### config.mk
export PLATFORM = ihp-sg13g2
export DESIGN_NAME = serial_adder
export DESIGN_NICKNAME = d
export VERILOG_FILES = /design/src/rtl/serial_adder.sv
export SDC_FILE = /design/constraint.sdc
export NUM_CORES = 1
export LEC_CHECK = 0
export ABC_CLOCK_PERIOD_IN_PS = 2250
export CAP_MARGIN = 0
export CORE_MARGIN = 24
export CORE_UTILIZATION = 60
export CTS_CLUSTER_SIZE = 7
export DETAILED_ROUTE_END_ITERATION = 10
export DONT_BUFFER_PORTS = 1
export GPL_TIMING_DRIVEN = 0
export PLACE_DENSITY = 0.79
export RECOVER_POWER = 100
export SETUP_SLACK_MARGIN = 0.2
export SLEW_MARGIN = 5
export SYNTH_ARGS = -nofsm -noshare
export SYNTH_HDL_FRONTEND = slang
export SYNTH_SLANG_ARGS = --single-unit
### constraint.sdc
create_clock -name clk -period 2.25 [get_ports clk]
set_input_delay 0.1125 -clock clk [delete_from_list [all_inputs] [get_ports clk]]
set_output_delay 0.1125 -clock clk [all_outputs]
set_load 0.01 [all_outputs]
### src/rtl/serial_adder.sv
// serial_adder: bit-serial unsigned adder, one full-adder slice per clock, LSB first.
module serial_adder #(
  parameter int WIDTH = 8
) (
  input  logic             clk,
  input  logic             rst,
  input  logic             start,
  input  logic [WIDTH-1:0] a,
  input  logic [WIDTH-1:0] b,
  output logic             busy,
  output logic             done,
  output logic [WIDTH-1:0] sum,
  output logic             cout
);
  localparam int CW = $clog2(WIDTH);
  typedef enum logic {IDLE, RUN} state_t;
  state_t           state_q;
  logic [WIDTH-1:0] a_sh_q, b_sh_q, res_q, res_d, sum_q;
  logic [CW-1:0]    cnt_q;
  logic             carry_q, carry_d, bit_d, busy_q, done_q, cout_q;
  always_comb begin
    bit_d   = a_sh_q[0] ^ b_sh_q[0] ^ carry_q;
    carry_d = (a_sh_q[0] & b_sh_q[0]) | (carry_q & (a_sh_q[0] ^ b_sh_q[0]));
    res_d   = {bit_d, res_q[WIDTH-1:1]};
  end
  always_ff @(posedge clk or posedge rst) begin
    if (rst) begin
      state_q <= IDLE;
      a_sh_q  <= '0;
      b_sh_q  <= '0;
      res_q   <= '0;
      sum_q   <= '0;
      cnt_q   <= '0;
      carry_q <= 1'b0;
      busy_q  <= 1'b0;
      done_q  <= 1'b0;
      cout_q  <= 1'b0;
    end else begin
      done_q <= 1'b0;
      if (state_q == IDLE) begin
        if (start) begin
          a_sh_q  <= a;
          b_sh_q  <= b;
          carry_q <= 1'b0;
          cnt_q   <= '0;
          busy_q  <= 1'b1;
          state_q <= RUN;
        end
      end else begin
        a_sh_q  <= a_sh_q >> 1;
        b_sh_q  <= b_sh_q >> 1;
        carry_q <= carry_d;
        res_q   <= res_d;
        // the counter stops at WIDTH-1 so it never wraps within an operation
        if (cnt_q == CW'(WIDTH - 1)) begin
          sum_q   <= res_d;
          cout_q  <= carry_d;
          done_q  <= 1'b1;
          busy_q  <= 1'b0;
          state_q <= IDLE;
        end else begin
          cnt_q <= cnt_q + 1'b1;
        end
      end
    end
  end
  assign busy = busy_q;
  assign done = done_q;
  assign sum  = sum_q;
  assign cout = cout_q;
endmodule

### ihp-sg13g2_excerpts/config.mk
# Some lines of ihp-sg13g2/config.mk
# A value set with ?= is a default, which the design's own settings replace.
export DONT_USE_CELLS += \
sg13g2_lgcp_1 \
sg13g2_sighold \
sg13g2_slgcp_1 \
sg13g2_dfrbp_2
export CORE_MARGIN ?= 17.5
export PLACE_DENSITY ?= 0.65
export MIN_ROUTING_LAYER    ?= Metal2
export MAX_ROUTING_LAYER    ?= Metal5
### ihp-sg13g2_excerpts/tech.lef
# Some lines of ihp-sg13g2/lef/sg13g2_tech.lef
LAYER Metal2
  TYPE ROUTING ;
  DIRECTION VERTICAL ;
  PITCH 0.48 ;
  WIDTH 0.20 ;
END Metal2
LAYER Metal3
  TYPE ROUTING ;
  DIRECTION HORIZONTAL ;
  PITCH 0.42 ;
  WIDTH 0.20 ;
END Metal3
LAYER Metal4
  TYPE ROUTING ;
  DIRECTION VERTICAL ;
  PITCH 0.48 ;
  WIDTH 0.20 ;
END Metal4
LAYER Metal5
  TYPE ROUTING ;
  DIRECTION HORIZONTAL ;
  PITCH 0.42 ;
  WIDTH 0.20 ;
END Metal5
# Some lines of ihp-sg13g2/lef/sg13g2_stdcell.lef
SITE CoreSite
  CLASS CORE ;
  SIZE 0.48 BY 3.78 ;
END CoreSite
### ihp-sg13g2_excerpts/setRC.tcl
# Some lines of ihp-sg13g2/setRC.tcl
# kohm/um and pF/um, for estimates until the routed wires are extracted.
set_layer_rc -layer Metal2 -resistance 2.53519E-03 -capacitance 1.69121E-04
set_layer_rc -layer Metal3 -resistance 1.54329E-03 -capacitance 1.82832E-04
set_layer_rc -layer Metal4 -resistance 6.31424E-04 -capacitance 1.66454E-04
set_layer_rc -layer Metal5 -resistance 6.84051E-04 -capacitance 8.57431E-05
set_wire_rc -signal -resistance 2.07259E-03 -capacitance 1.73072E-04
set_wire_rc -clock -resistance 2.48603E-03 -capacitance 1.44812E-04
### ihp-sg13g2_excerpts/cells.lib
/* An excerpt, not the whole library; the values are those that the flow read. It holds, for a
   selection of cell families, the type with the most instances after synthesis (run 1). Some cells
   of the worst setup path after synthesis (run 1) are included. Some of that path's arcs have their
   delay table, with only the index points near the path's slews and loads. Of an arc's conditions,
   only those that set its delay on the path are kept. Everything else is left out. */
/* ihp-sg13g2/lib/sg13g2_stdcell_typ_1p20V_25C.lib */
library (sg13g2_stdcell_typ_1p20V_25C) {
  delay_model : table_lookup;
  capacitive_load_unit (1,pf);
  leakage_power_unit : "1pW";
  time_unit : "1ns";
  voltage_unit : "1V";
  nom_temperature : 25;
  nom_voltage : 1.2;
  operating_conditions (sg13g2_stdcell_typ_1p20V_25C) {
    process : 1;
    temperature : 25;
    voltage : 1.2;
  }
  lu_table_template (TIMING_DELAY_7x7ds1) {
    variable_1 : input_net_transition;
    variable_2 : total_output_net_capacitance;
  }
  cell (sg13g2_a21oi_1) {
    area : 9.072;
    cell_leakage_power : 114.477;
    pin (Y) {
      direction : "output";
      function : "!((A1*A2)+B1)";
    }
    pin (A1) {
      direction : "input";
      capacitance : 0.00301392;
    }
    pin (A2) {
      direction : "input";
      capacitance : 0.00304949;
    }
    pin (B1) {
      direction : "input";
      capacitance : 0.00287829;
    }
  }
  cell (sg13g2_buf_4) {
    area : 14.5152;
    pin (X) {
      direction : "output";
      function : "A";
      timing () {
        related_pin : "A";
        timing_sense : positive_unate;
        timing_type : combinational;
        cell_fall (TIMING_DELAY_7x7ds1) {
          index_1 ("0.0186, 0.0966");
          index_2 ("0.001, 0.0936, 0.156");
          values ( \
            "0.0624446, 0.126646, 0.162059", \
            "0.0998451, 0.165055, 0.200625" \
          );
        }
      }
    }
    pin (A) {
      direction : "input";
      capacitance : 0.00370215;
    }
  }
  cell (sg13g2_dfrbpq_1) {
    area : 48.9888;
    cell_leakage_power : 510.516;
    pin (Q) {
      direction : "output";
      function : "IQ";
      timing () {
        related_pin : "CLK";
        timing_sense : non_unate;
        timing_type : rising_edge;
        cell_rise (TIMING_DELAY_7x7ds1) {
          index_1 ("0.0186, 0.0966");
          index_2 ("0.001, 0.0234");
          values ( \
            "0.156312, 0.221556", \
            "0.193883, 0.259702" \
          );
        }
      }
    }
    pin (CLK) {
      direction : "input";
      capacitance : 0.00276968;
    }
    pin (D) {
      direction : "input";
      capacitance : 0.00141962;
    }
    pin (RESET_B) {
      direction : "input";
      capacitance : 0.00508666;
    }
    ff (IQ,IQN) {
      clear : "RESET_B'";
      clocked_on : "CLK";
      next_state : "D";
    }
  }
  cell (sg13g2_inv_8) {
    area : 18.144;
    pin (Y) {
      direction : "output";
      function : "!(A)";
      timing () {
        related_pin : "A";
        timing_sense : negative_unate;
        timing_type : combinational;
        cell_rise (TIMING_DELAY_7x7ds1) {
          index_1 ("0.0186, 0.0966, 0.174");
          index_2 ("0.001, 0.1872");
          values ( \
            "0.0163317, 0.0846279", \
            "0.0300496, 0.127015", \
            "0.0366033, 0.160663" \
          );
        }
      }
    }
    pin (A) {
      direction : "input";
      capacitance : 0.0224507;
    }
  }
  cell (sg13g2_mux2_1) {
    area : 18.144;
    cell_leakage_power : 246.339;
    pin (X) {
      direction : "output";
      function : "(!S*A0)+(S*A1)";
      timing () {
        related_pin : "S";
        timing_sense : negative_unate;
        timing_type : combinational;
        when : "(A0 * !A1)";
        cell_fall (TIMING_DELAY_7x7ds1) {
          index_1 ("0.0186, 0.0966");
          index_2 ("0.001, 0.0234, 0.039");
          values ( \
            "0.138607, 0.204684, 0.240811", \
            "0.171992, 0.237997, 0.274246" \
          );
        }
      }
    }
    pin (A0) {
      direction : "input";
      capacitance : 0.00278055;
    }
    pin (A1) {
      direction : "input";
      capacitance : 0.00288461;
    }
    pin (S) {
      direction : "input";
      capacitance : 0.00505031;
    }
  }
  cell (sg13g2_nand2_1) {
    area : 7.2576;
    cell_leakage_power : 81.2456;
    pin (Y) {
      direction : "output";
      function : "!(A*B)";
    }
    pin (A) {
      direction : "input";
      capacitance : 0.00288593;
    }
    pin (B) {
      direction : "input";
      capacitance : 0.00297812;
    }
  }
  cell (sg13g2_nand4_1) {
    area : 10.8864;
    pin (Y) {
      direction : "output";
      function : "!(A*B*C*D)";
      timing () {
        related_pin : "D";
        timing_sense : negative_unate;
        timing_type : combinational;
        cell_fall (TIMING_DELAY_7x7ds1) {
          index_1 ("0.0186, 0.0966, 0.174");
          index_2 ("0.001, 0.0234, 0.039");
          values ( \
            "0.0829563, 0.26089, 0.383439", \
            "0.108794, 0.289985, 0.412895", \
            "0.1265, 0.313436, 0.436884" \
          );
        }
      }
    }
    pin (A) {
      direction : "input";
      capacitance : 0.00287103;
    }
    pin (B) {
      direction : "input";
      capacitance : 0.00301034;
    }
    pin (C) {
      direction : "input";
      capacitance : 0.00302907;
    }
    pin (D) {
      direction : "input";
      capacitance : 0.00299934;
    }
  }
  cell (sg13g2_o21ai_1) {
    area : 9.072;
    cell_leakage_power : 126.64;
    pin (Y) {
      direction : "output";
      function : "!((A1+A2)*B1)";
    }
    pin (A1) {
      direction : "input";
      capacitance : 0.00337155;
    }
    pin (A2) {
      direction : "input";
      capacitance : 0.0033406;
    }
    pin (B1) {
      direction : "input";
      capacitance : 0.00320963;
    }
  }
}
# --- Cells and area after synthesis (run 1), for the excerpt's cell types ---
synth_cell_usage:
  columns: ["cell", "n", "area_um2"]
  rows:
  - ["dfrbpq_1", 39, 1910.6]
  - ["a21oi_1", 20, 181.4]
  - ["nand2_1", 18, 130.6]
  - ["mux2_1", 17, 308.4]
  - ["o21ai_1", 15, 136.1]
  - ["buf_4", 2, 29.0]
  - ["inv_8", 1, 18.1]
  - ["nand4_1", 1, 10.9]
  - ["other types (12)", 39, 379.2]
  - ["total", 152, 3104.4]

# --- Cell delays on the worst setup path before layout (run 1) ---
# OpenSTA, ideal clock, no wires.
synth_launch:
  path_kind: "reg-to-reg"
  launch_clock_arrival_ns: 0.0000
synth_arcs:
  columns: ["cell", "arc", "edges", "input_transition_ns", "fanout", "output_load_pF", "cell_delay_ns"]
  rows:
  - ["dfrbpq_1", "CLK to Q", "rise to rise", 0.0000, 6, 0.0211, 0.2057]
  - ["nand4_1", "D to Y", "rise to fall", 0.0942, 1, 0.0036, 0.1286]
  - ["buf_4", "A to X", "fall to fall", 0.0813, 5, 0.0402, 0.1200]
  - ["inv_8", "A to Y", "fall to rise", 0.0464, 8, 0.0378, 0.0367]
  - ["mux2_1", "S to X", "rise to fall", 0.0314, 1, 0.0014, 0.1454]
synth_capture:
  arrival_time_ns: 0.6363
  t_required_ns: 2.1281
  setup_slack_ns: 1.4917

==> results of run 1 <==
-- registers in the layout (all words and copies together) (netlist names) --
name	flops
cout	1
done	1
b_sh_q	8
busy	1
sum	8
cnt_q	3
state_q	1
carry_q	1
a_sh_q	8
res_q	7
-- through the flow --
stage          std cells  area [sq um]   util  total power [mW]  setup slack (ns)
2_1_floorplan        152          3100      -              1.87              1.25
3_3_place_gp         152          3100  0.638              1.96              1.04
3_5_place_dp         167          3210  0.660              2.01              1.05
4_1_cts              178          3370  0.692              2.30              1.28
5_1_grt              179          3310  0.681              2.38             0.984
6_report             179          3310  0.681              2.25              1.13
-- cell type report --
cell class | instances | area (sq um)
inverters | 5 | 27.2
plain buffers | 9 | 72.6
repair buffers | 17 | 142
clock inverters | 1 | 5.44
clock buffers | 9 | 131
flip-flops and latches | 39 | 1910
fillers | 227 | 1550
multi-input cells | 99 | 1030
-- power by group through the flow --
stage | Sequential (mW) | Combinational (mW) | Clock (mW)
floorplan | 1.49 | 0.384 | 0
global placement | 1.53 | 0.433 | 0
detailed placement | 1.54 | 0.469 | 0
CTS | 1.53 | 0.475 | 0.296
global route | 1.56 | 0.496 | 0.321
finish | 1.52 | 0.441 | 0.287
-- cells in the final DEF, fill, tap and decap left out, types with 6 or more instances in the layout --
cell | synthesis | layout
dfrbpq_1 | 39 | 39
buf_4 | 2 | 9
inv_1 | 3 | 6
o21ai_1 | 15 | 15
nor2_1 | 6 | 6
buf_1 | 3 | 23
and2_1 | 14 | 14
a21oi_1 | 20 | 21
mux2_1 | 17 | 17
nand2_1 | 18 | 18
-- metal layers --
metal | up-vias | routed length [um] | share of wire | track usage
Metal4 | 0 | 133 | 0.027 | 0.00232
Metal1 | 600 | - | - | -
Metal2 | 539 | 2590 | 0.52 | 0.127
Metal5 | - | 0 | 0 | 0
Metal3 | 22 | 2210 | 0.45 | 0.0828
-- critical path, cell delays in order --
cell	delay (ns)
buf_1	0.06
buf_1	0.14
inv_1	0.08
buf_1	0.17
dlygate4sd2_1	0.25
buf_1	0.17
a21oi_1	0.11
o21ai_1	0.11
-- worst max-delay path by stage --
stage	endpoint	cells past startpoint
final	b_sh_q[2]	8
after global routing	b_sh_q[2]	8
after detailed placement	b_sh_q[2]	8
after CTS	b_sh_q[2]	8
after global placement	a_sh_q[4]	1
after floorplan	a_sh_q[0]	1
-- kinds of logic (layout without fill, tap and decap cells) --
family                 after synthesis  after routing  synth area share
buffers and inverters               14             41            0.0520
AND/OR/NAND/NOR                     43             43             0.112
multiplexers                        17             17            0.0994
flip-flops                          39             39             0.615
AO/OA/AOI/OAI                       37             37             0.112
XOR/XNOR                             2              2           0.00935
==> run summary, run 1 <==
CP Class = primary input to flip-flop
final hold slack = 0.0820 ns
FF-to-FF setup slack = 1.13 ns
largest net degree at the start of global routing = 9
cell area power density = 679 mW/mm^2
final net count = 199
NetSw = 499 uW
RSZ-0062 raised after global routing = false
Leak Pwr = 116 nW
VDD IR-drop max = 0.00385 V
initial antenna violation count = 0
Post-Synthesis Cell Area = 0.00310 sq mm
Main synth FF type = dfrbpq_1
CP Launch Type = primary input
dpl hpwl = 3850 um
Avg Inst Size Synth = 20.4 sq um
top-count cell post-synth = dfrbpq_1
drt drc = 0
Worst slew margin = 0.906
vias = 1161
Die H = 120 um
Net Sw Frac = 0.222
post-DR vias/cell = 6.49
TNS Setup = 0 ns
Clock power frac = 0.127
Clock transition at path regs = 0.04 ns
Syn Inst Count = 152
Die ar. = 0.0144 sq mm
Starting Density = 0.638
first-pass GRT wire length = 7930 um
Row Count = 18
Ys Warns = 1
CTS tree = done
internal power = 1.75 mW
outcome = finished, final reports clean
clk root buf = buf_4
max-slew violation count = 0
Critical Path Fanout Max = 8
crit path capture type = flip-flop
CP arrival = 1.20 ns
IO Port Bufs = 0
Hold Buf Count CTS = 1
proportion of layout cells with a drive suffix above 1 = 0.0559
Synth area leaders = dfrbpq_1 62%, mux2_1 9.9%, a21oi_1 5.8%
Post-CTS Setup Bufs = 0
CP Data Required Time = 2.33 ns
Worst-Margin Slew = 0.237 ns
Hold Crit Class = primary input to flip-flop
Seq/Total Area, Yosys = 0.615
TritonRoute pass-1 iters = 4
core box area = 0.00487 sq mm
Worst Hold Endpoint = b_sh_q[0]
fmax = 0.892 GHz
CP Launch Point = start
Final Wtd Congestion = 0.494
Yosys cell types = 20
power share of the combinational group = 0.196
synth-to-layout area growth = 6.78%
hold path depth = 3
post_cts resized = 0
antenna diode count = 0
CTS buffer count = 9
cell taking the most area after synthesis = dfrbpq_1
max-cap check violation count = 0
CTS max path bufs = 2
Reg-to-Reg Start = state_q
max-fanout violation count = 0
Synth top cells by count = 39 x dfrbpq_1, 20 x a21oi_1, 18 x nand2_1
CTS sink cnt = 39
DR WL/cell = 27.6 um
vias in the first global route = 1212
Synth Register Bits = 39
Routed Wire Length = 4930 um
Synth top area share = 0.615
Final min period = 1.12 ns
period utilisation layout = 0.498
Layout Skew = 0.00352 ns
Tapcells = 0
count of final setup violators = 0
Global Route Usage Sum = 0.0517
Ports = 30
chip width = 120 um
Seq pwr share = 0.677
Worst Reg-to-Reg Cells = 5
Fin. Hold Viols = 0
GRT overflow = 0
Worst-Skew Late Latency = 0.22 ns
Hold Crit Start = b[0]
Detail Route Antenna Nets = 0
Starting DRT DRC Count = 61
post-synthesis net count = 171
end of the worst register-to-register path = sum[2]
H-tree depth = 3
Power figures use the tool's default switching activity.
==> inputs of run 2 (changes only) <==
Settings changed: ABC_CLOCK_PERIOD_IN_PS 2250 to 950, CORE_UTILIZATION 60 to 54, PLACE_DENSITY 0.79 to 0.75.
Clock period 2.25 ns to 0.95 ns, I/O delays scaled along.
==> run 2 against run 1 <==
Non-clock buffer count increased by 7. Register-to-register slack got worse by 1.0 ns. Global-route usage decreased by 0.19 points. Die area increased by 6.6%. Sequential share of layout area decreased by 4.2 points. Design area increased by 8.2%. Core utilization decreased by 1.8 points. Critical path depth decreased by 2. Routed wire length increased by 10%. Total power increased to 2.6 times the previous value. Cell count increased by 7.3%. Critical endpoint is now cnt_q[0].
==> run summary, run 2 (synthesized netlist as in run 1, its figures left out) <==
Worst slew margin = 0.907 (+0.00198)
final net count = 206 (+3.5%)
Final Wtd Congestion = 0.483 (-2.1%)
period utilisation layout = 0.883
RSZ-0062 raised after global routing = true
Starting DRT DRC Count = 55 (-9.8%)
Power Total = 5.81 mW (+160%)
outcome = finished, final reports clean
commonest cells after routing, fill and taps aside = 36 x dfrbpq_1, 23 x buf_1, 20 x a21oi_1
VDD IR-drop max = 0.00881 V (+130%)
dpl hpwl = 3970 um (+3.0%)
CP Launch Type = flip-flop
fmax = 1.19 GHz
Routed Wire Length = 5430 um (+10%)
IO Port Bufs = 0 (unchanged)
Layout Cell Area excl Fill = 0.00359 sq mm (+8.2%)
Place WS = -0.201 ns (-1.25 ns)
GRT overflow = 0 (unchanged)
CP arrival = 0.94 ns (-0.26 ns)
Hold Crit Class = primary input to flip-flop
crit path capture type = flip-flop
Tapcells = 0 (unchanged)
max-fanout violation count = 0 (unchanged)
FF-to-FF setup slack = 0.11 ns (-1.02 ns)
Leak Pwr = 138 nW (+19%)
Final min period = 0.838 ns
H-tree depth = 3 (unchanged)
Critical Path Fanout Max = 3 (-5)
Ports = 30 (unchanged)
proportion of layout cells with a drive suffix above 1 = 0.161 (+0.106)
Row Count = 19 (+1)
drt drc = 0 (unchanged)
commonest non-fill, non-tap cell in the layout = dfrbpq_1
TritonRoute pass-1 iters = 4 (unchanged)
Layout Skew = 0.00445 ns (+0.000938 ns)
CP Data Required Time = 1.05 ns (-1.28 ns)
count of final setup violators = 0 (unchanged)
Worst-Margin Slew = 0.232 ns (-0.00497 ns)
chip width = 124 um (+3.2%)
vias = 1190 (+2.5%)
CTS max path bufs = 2 (unchanged)
first-pass GRT wire length = 8560 um (+8.0%)
max-cap check violation count = 0 (unchanged)
Die H = 124 um (+3.2%)
TNS Setup = 0 ns (unchanged)
Die ar. = 0.0153 sq mm (+6.6%)
vias in the first global route = 1269 (+4.7%)
initial antenna violation count = 0 (unchanged)
Detail Route Antenna Nets = 0 (unchanged)
post-DR vias/cell = 6.20 (-4.4%)
synth-to-layout area growth = 15.5%
CP Class = flip-flop to flip-flop
clk root buf = buf_4
CTS buffer count = 9 (unchanged)
max-slew violation count = 0 (unchanged)
Worst-Skew Late Latency = 0.22 ns (about the same)
CTS tree = done
DR WL/cell = 28.3 um (+2.6%)
antenna diode count = 0 (unchanged)
Starting Density = 0.574 (-0.0644)
Post-DP Area = 0.00322 sq mm (+0.11%)
post-route setup slack = 0.112 ns (-1.02 ns)
core box area = 0.00541 sq mm (+11%)
Global Route Usage Sum = 0.0498 (-0.00188)
cell area power density = 1620 mW/mm^2 (+140%)
Fin. Hold Viols = 0 (unchanged)
CTS sink cnt = 39 (unchanged)
Clock transition at path regs = 0.04 ns (about the same)
largest net degree at the start of global routing = 9 (unchanged)
==> run 2: final cells by class <==
| type | instances | area, sq um |
|---|---|---|
| sequential | 39 | 1920 |
| clock inverter | 1 | 5.44 |
| timing repair buffer | 24 | 263 |
| clock buffer | 15 | 174 |
| fill | 257 | 1830 |
| inverter | 5 | 45.4 |
| buffer | 9 | 147 |
| multi-input combinational | 99 | 1040 |
==> run 2: power by group <==
part	internal (mW)	switching [mW]
combinational	0.804	0.590
sequential	3.25	0.360
clock	0.421	0.381
total	4.48	1.33
==> run 2: what timing repair did <==
item,4_1_cts,5_1_grt
setup buffers,5,2
hold buffers,2,0
resized for setup,20,7
pin swaps,1,0
setup endpoints to repair,29,36
hold endpoints to repair,2,0
==> run 2: routing by layer <==
metal | track usage | vias to the layer above | routed length [um]
Metal1 | - | 624 | -
Metal2 | 0.133 | 548 | 3160
Metal3 | 0.0737 | 18 | 2210
Metal4 | 0 | 0 | 65
Metal5 | 0 | - | 0
==> run 2: metrics by stage <==
step	cells	util	hold slack (ns)
after CTS	190	0.655	0.00913
after global routing	192	0.663	0.00624
after detailed placement	167	0.594	0.161
final	192	0.663	0.0179
after floorplan	152	-	0.157
after global placement	152	0.574	0.162
==> run 2: path summary, 6_finish.rpt <==
kind,cells after the start,startpoint,end
worst max-delay path,6,state_q,cnt_q[0]
worst max register to register,6,state_q,cnt_q[0]
worst min-delay path,3,a[2],a_sh_q[2]
worst min register to register,2,b_sh_q[7],b_sh_q[6]
max in group asynchronous,4,rst,b_sh_q[7]
min in group asynchronous,2,rst,cnt_q[0]
==> run 2: worst max-delay path, cell delays in order (launching register included) <==
cell	delay (ns)
dfrbpq_1	0.20
buf_8	0.08
buf_1	0.10
buf_1	0.11
inv_1	0.08
a21oi_2	0.09
a21oi_2	0.06
==> inputs of run 3 (changes only) <==
Settings changed: CORE_UTILIZATION 54 to 30, PLACE_DENSITY 0.75 to 0.46.
==> run 3 against run 2 <==
Die area is 46% higher. Register-to-register slack barely moved. Global-route usage fell by 1.2 points. Clock-buffer cell count did not move. Core utilization fell by 29 points. Critical path type unchanged. Critical endpoint is now res_q[7]. Combinational power shrank 7%. Setup slack worse by 0.0036 ns. Cell count increased by 4.2%. First-iteration DRC count fell by 31%.
==> run summary, run 3 (synthesized netlist as in run 1, its figures left out) <==
outcome = finished, final reports clean
commonest non-fill, non-tap cell in the layout = dfrbpq_1
VDD IR-drop max = 0.00883 V (+0.15%)
Worst-Margin Slew = 0.238 ns (+0.00630 ns)
Place WS = -0.245 ns (-0.0443 ns)
Leak Pwr = 411 nW (+200%)
clk root buf = buf_4
Metal3 routed WL = 2470 um (+12%)
max-slew violation count = 0 (unchanged)
chip width = 150 um (+21%)
period utilisation layout = 0.886 (+0.00376)
TritonRoute pass-1 iters = 2 (-2)
commonest cells after routing, fill and taps aside = 35 x dfrbpq_1, 25 x buf_1, 20 x a21oi_1
vias = 1202 (+1.0%)
Die H = 150 um (+21%)
Power Total = 5.70 mW (-1.8%)
Starting Density = 0.312 (-0.262)
Post-DP Area = 0.00321 sq mm (-0.23%)
core box area = 0.00995 sq mm (+84%)
post-DR vias/cell = 6.01 (-3.0%)
vias in the first global route = 1320 (+4.0%)
CP Data Required Time = 1.06 ns (about the same)
first-pass GRT wire length = 8930 um (+4.3%)
H-tree depth = 3 (unchanged)
CP arrival = 0.95 ns (about the same)
Layout Cell Area excl Fill = 0.00368 sq mm (+2.6%)
Inst Count DP = 166 (-0.60%)
CTS tree = done
largest net degree at the start of global routing = 9 (unchanged)
Detail Route Antenna Nets = 0 (unchanged)
Metal4 WL post-DR = 30 um (-54%)
initial antenna violation count = 0 (unchanged)
Ports = 30 (unchanged)
Critical Path Fanout Max = 8 (+5)
Layout Skew = 0.00542 ns (+0.000967 ns)
DR WL/cell = 28.2 um (-0.45%)
CP Class = flip-flop to flip-flop
drt drc = 0 (unchanged)
GRT overflow = 0 (unchanged)
cell area power density = 1550 mW/mm^2 (-4.3%)
final core utilization = 0.370 (-0.293)
CTS buffer count = 9 (unchanged)
antenna diode count = 0 (unchanged)
Routed Wire Length = 5630 um (+3.7%)
fillers = 638 (+150%)
fin cells = 200 (+4.2%)
Global Route Usage Sum = 0.0377 (-0.0121)
Final Wtd Congestion = 0.453 (-6.2%)
crit path capture type = flip-flop
RSZ-0062 raised after global routing = true
proportion of layout cells with a drive suffix above 1 = 0.130 (-0.0315)
final net count = 214 (+3.9%)
post-route setup slack = 0.108 ns (-0.00357 ns)
Starting DRT DRC Count = 38 (-31%)
Row Count = 26 (+7)
sum of routed wire segments on Metal2 = 3130 um (-1.0%)
CP Launch Type = flip-flop
IO Port Bufs = 0 (unchanged)
Tapcells = 0 (unchanged)
Clock transition at path regs = 0.04 ns (about the same)
Final min period = 0.842 ns (+0.00357 ns)
synth-to-layout area growth = 18.6%
Fin. Hold Viols = 0 (unchanged)
CTS max path bufs = 2 (unchanged)
TNS Setup = 0 ns (unchanged)
Hold Crit Class = primary input to flip-flop
CTS sink cnt = 39 (unchanged)
Worst-Skew Late Latency = 0.23 ns (about the same)
Worst slew margin = 0.905 (-0.00251)
Die ar. = 0.0224 sq mm (+46%)
final hold slack = 0.0194 ns (+0.00150 ns)
fmax = 1.19 GHz (-0.42%)
max-fanout violation count = 0 (unchanged)
dpl hpwl = 4060 um (+2.4%)
max-cap check violation count = 0 (unchanged)
count of final setup violators = 0 (unchanged)
-- run 3: path summary, 6_finish.rpt --
check / slack [ns] / cells after the start / endpoint / start
max in group asynchronous: 0.47 / 3 / cnt_q[2] / rst
hold / removal: 0.02 / 3 / b_sh_q[5] / b[5]
setup / recovery: 0.11 / 5 / res_q[7] / state_q
hold reg to reg: 0.29 / 2 / b_sh_q[0] / b_sh_q[1]
setup reg to reg: 0.11 / 5 / res_q[7] / state_q
min in group asynchronous: 0.18 / 2 / sum[6] / rst
-- run 3: critical path: stages, from the launching register on --
cell and delay (ns):
dfrbpq_1 0.19, buf_8 0.08, buf_1 0.06, buf_1 0.12
buf_8 0.12, mux2_1 0.16
-- run 3: per-layer routing --
metal / share of wire / global-route usage / vias up
Metal1: - / - / 638
Metal2: 0.56 / 0.0982 / 558
Metal3: 0.44 / 0.0575 / 6
Metal4: 0.0053 / 0 / 0
Metal5: 0 / 0 / -
-- run 3: repair_timing --
action | 4_1_cts | 5_1_grt
gates resized for setup | 11 | 10
hold endpoints to repair | 13 | 0
pin swaps | 1 | 2
hold buffers | 13 | 0
setup buffers | 1 | 4
setup endpoints to repair | 31 | 29
-- run 3: report_power, final --
group	switching, mW	internal (mW)
sequential	0.353	3.25
clock	0.386	0.421
combinational	0.542	0.747
total	1.28	4.42
-- run 3: area by class of cell --
cell class / instances / area, sq um / share of cell area
inverters: 5 / 45.4 / 0.0123
flip-flops and latches: 39 / 1920 / 0.521
multi-input cells: 99 / 1030 / 0.280
clock buffers: 15 / 174 / 0.0473
clock inverters: 1 / 5.44 / 0.00148
plain buffers: 9 / 90.7 / 0.0246
repair buffers: 32 / 415 / 0.113
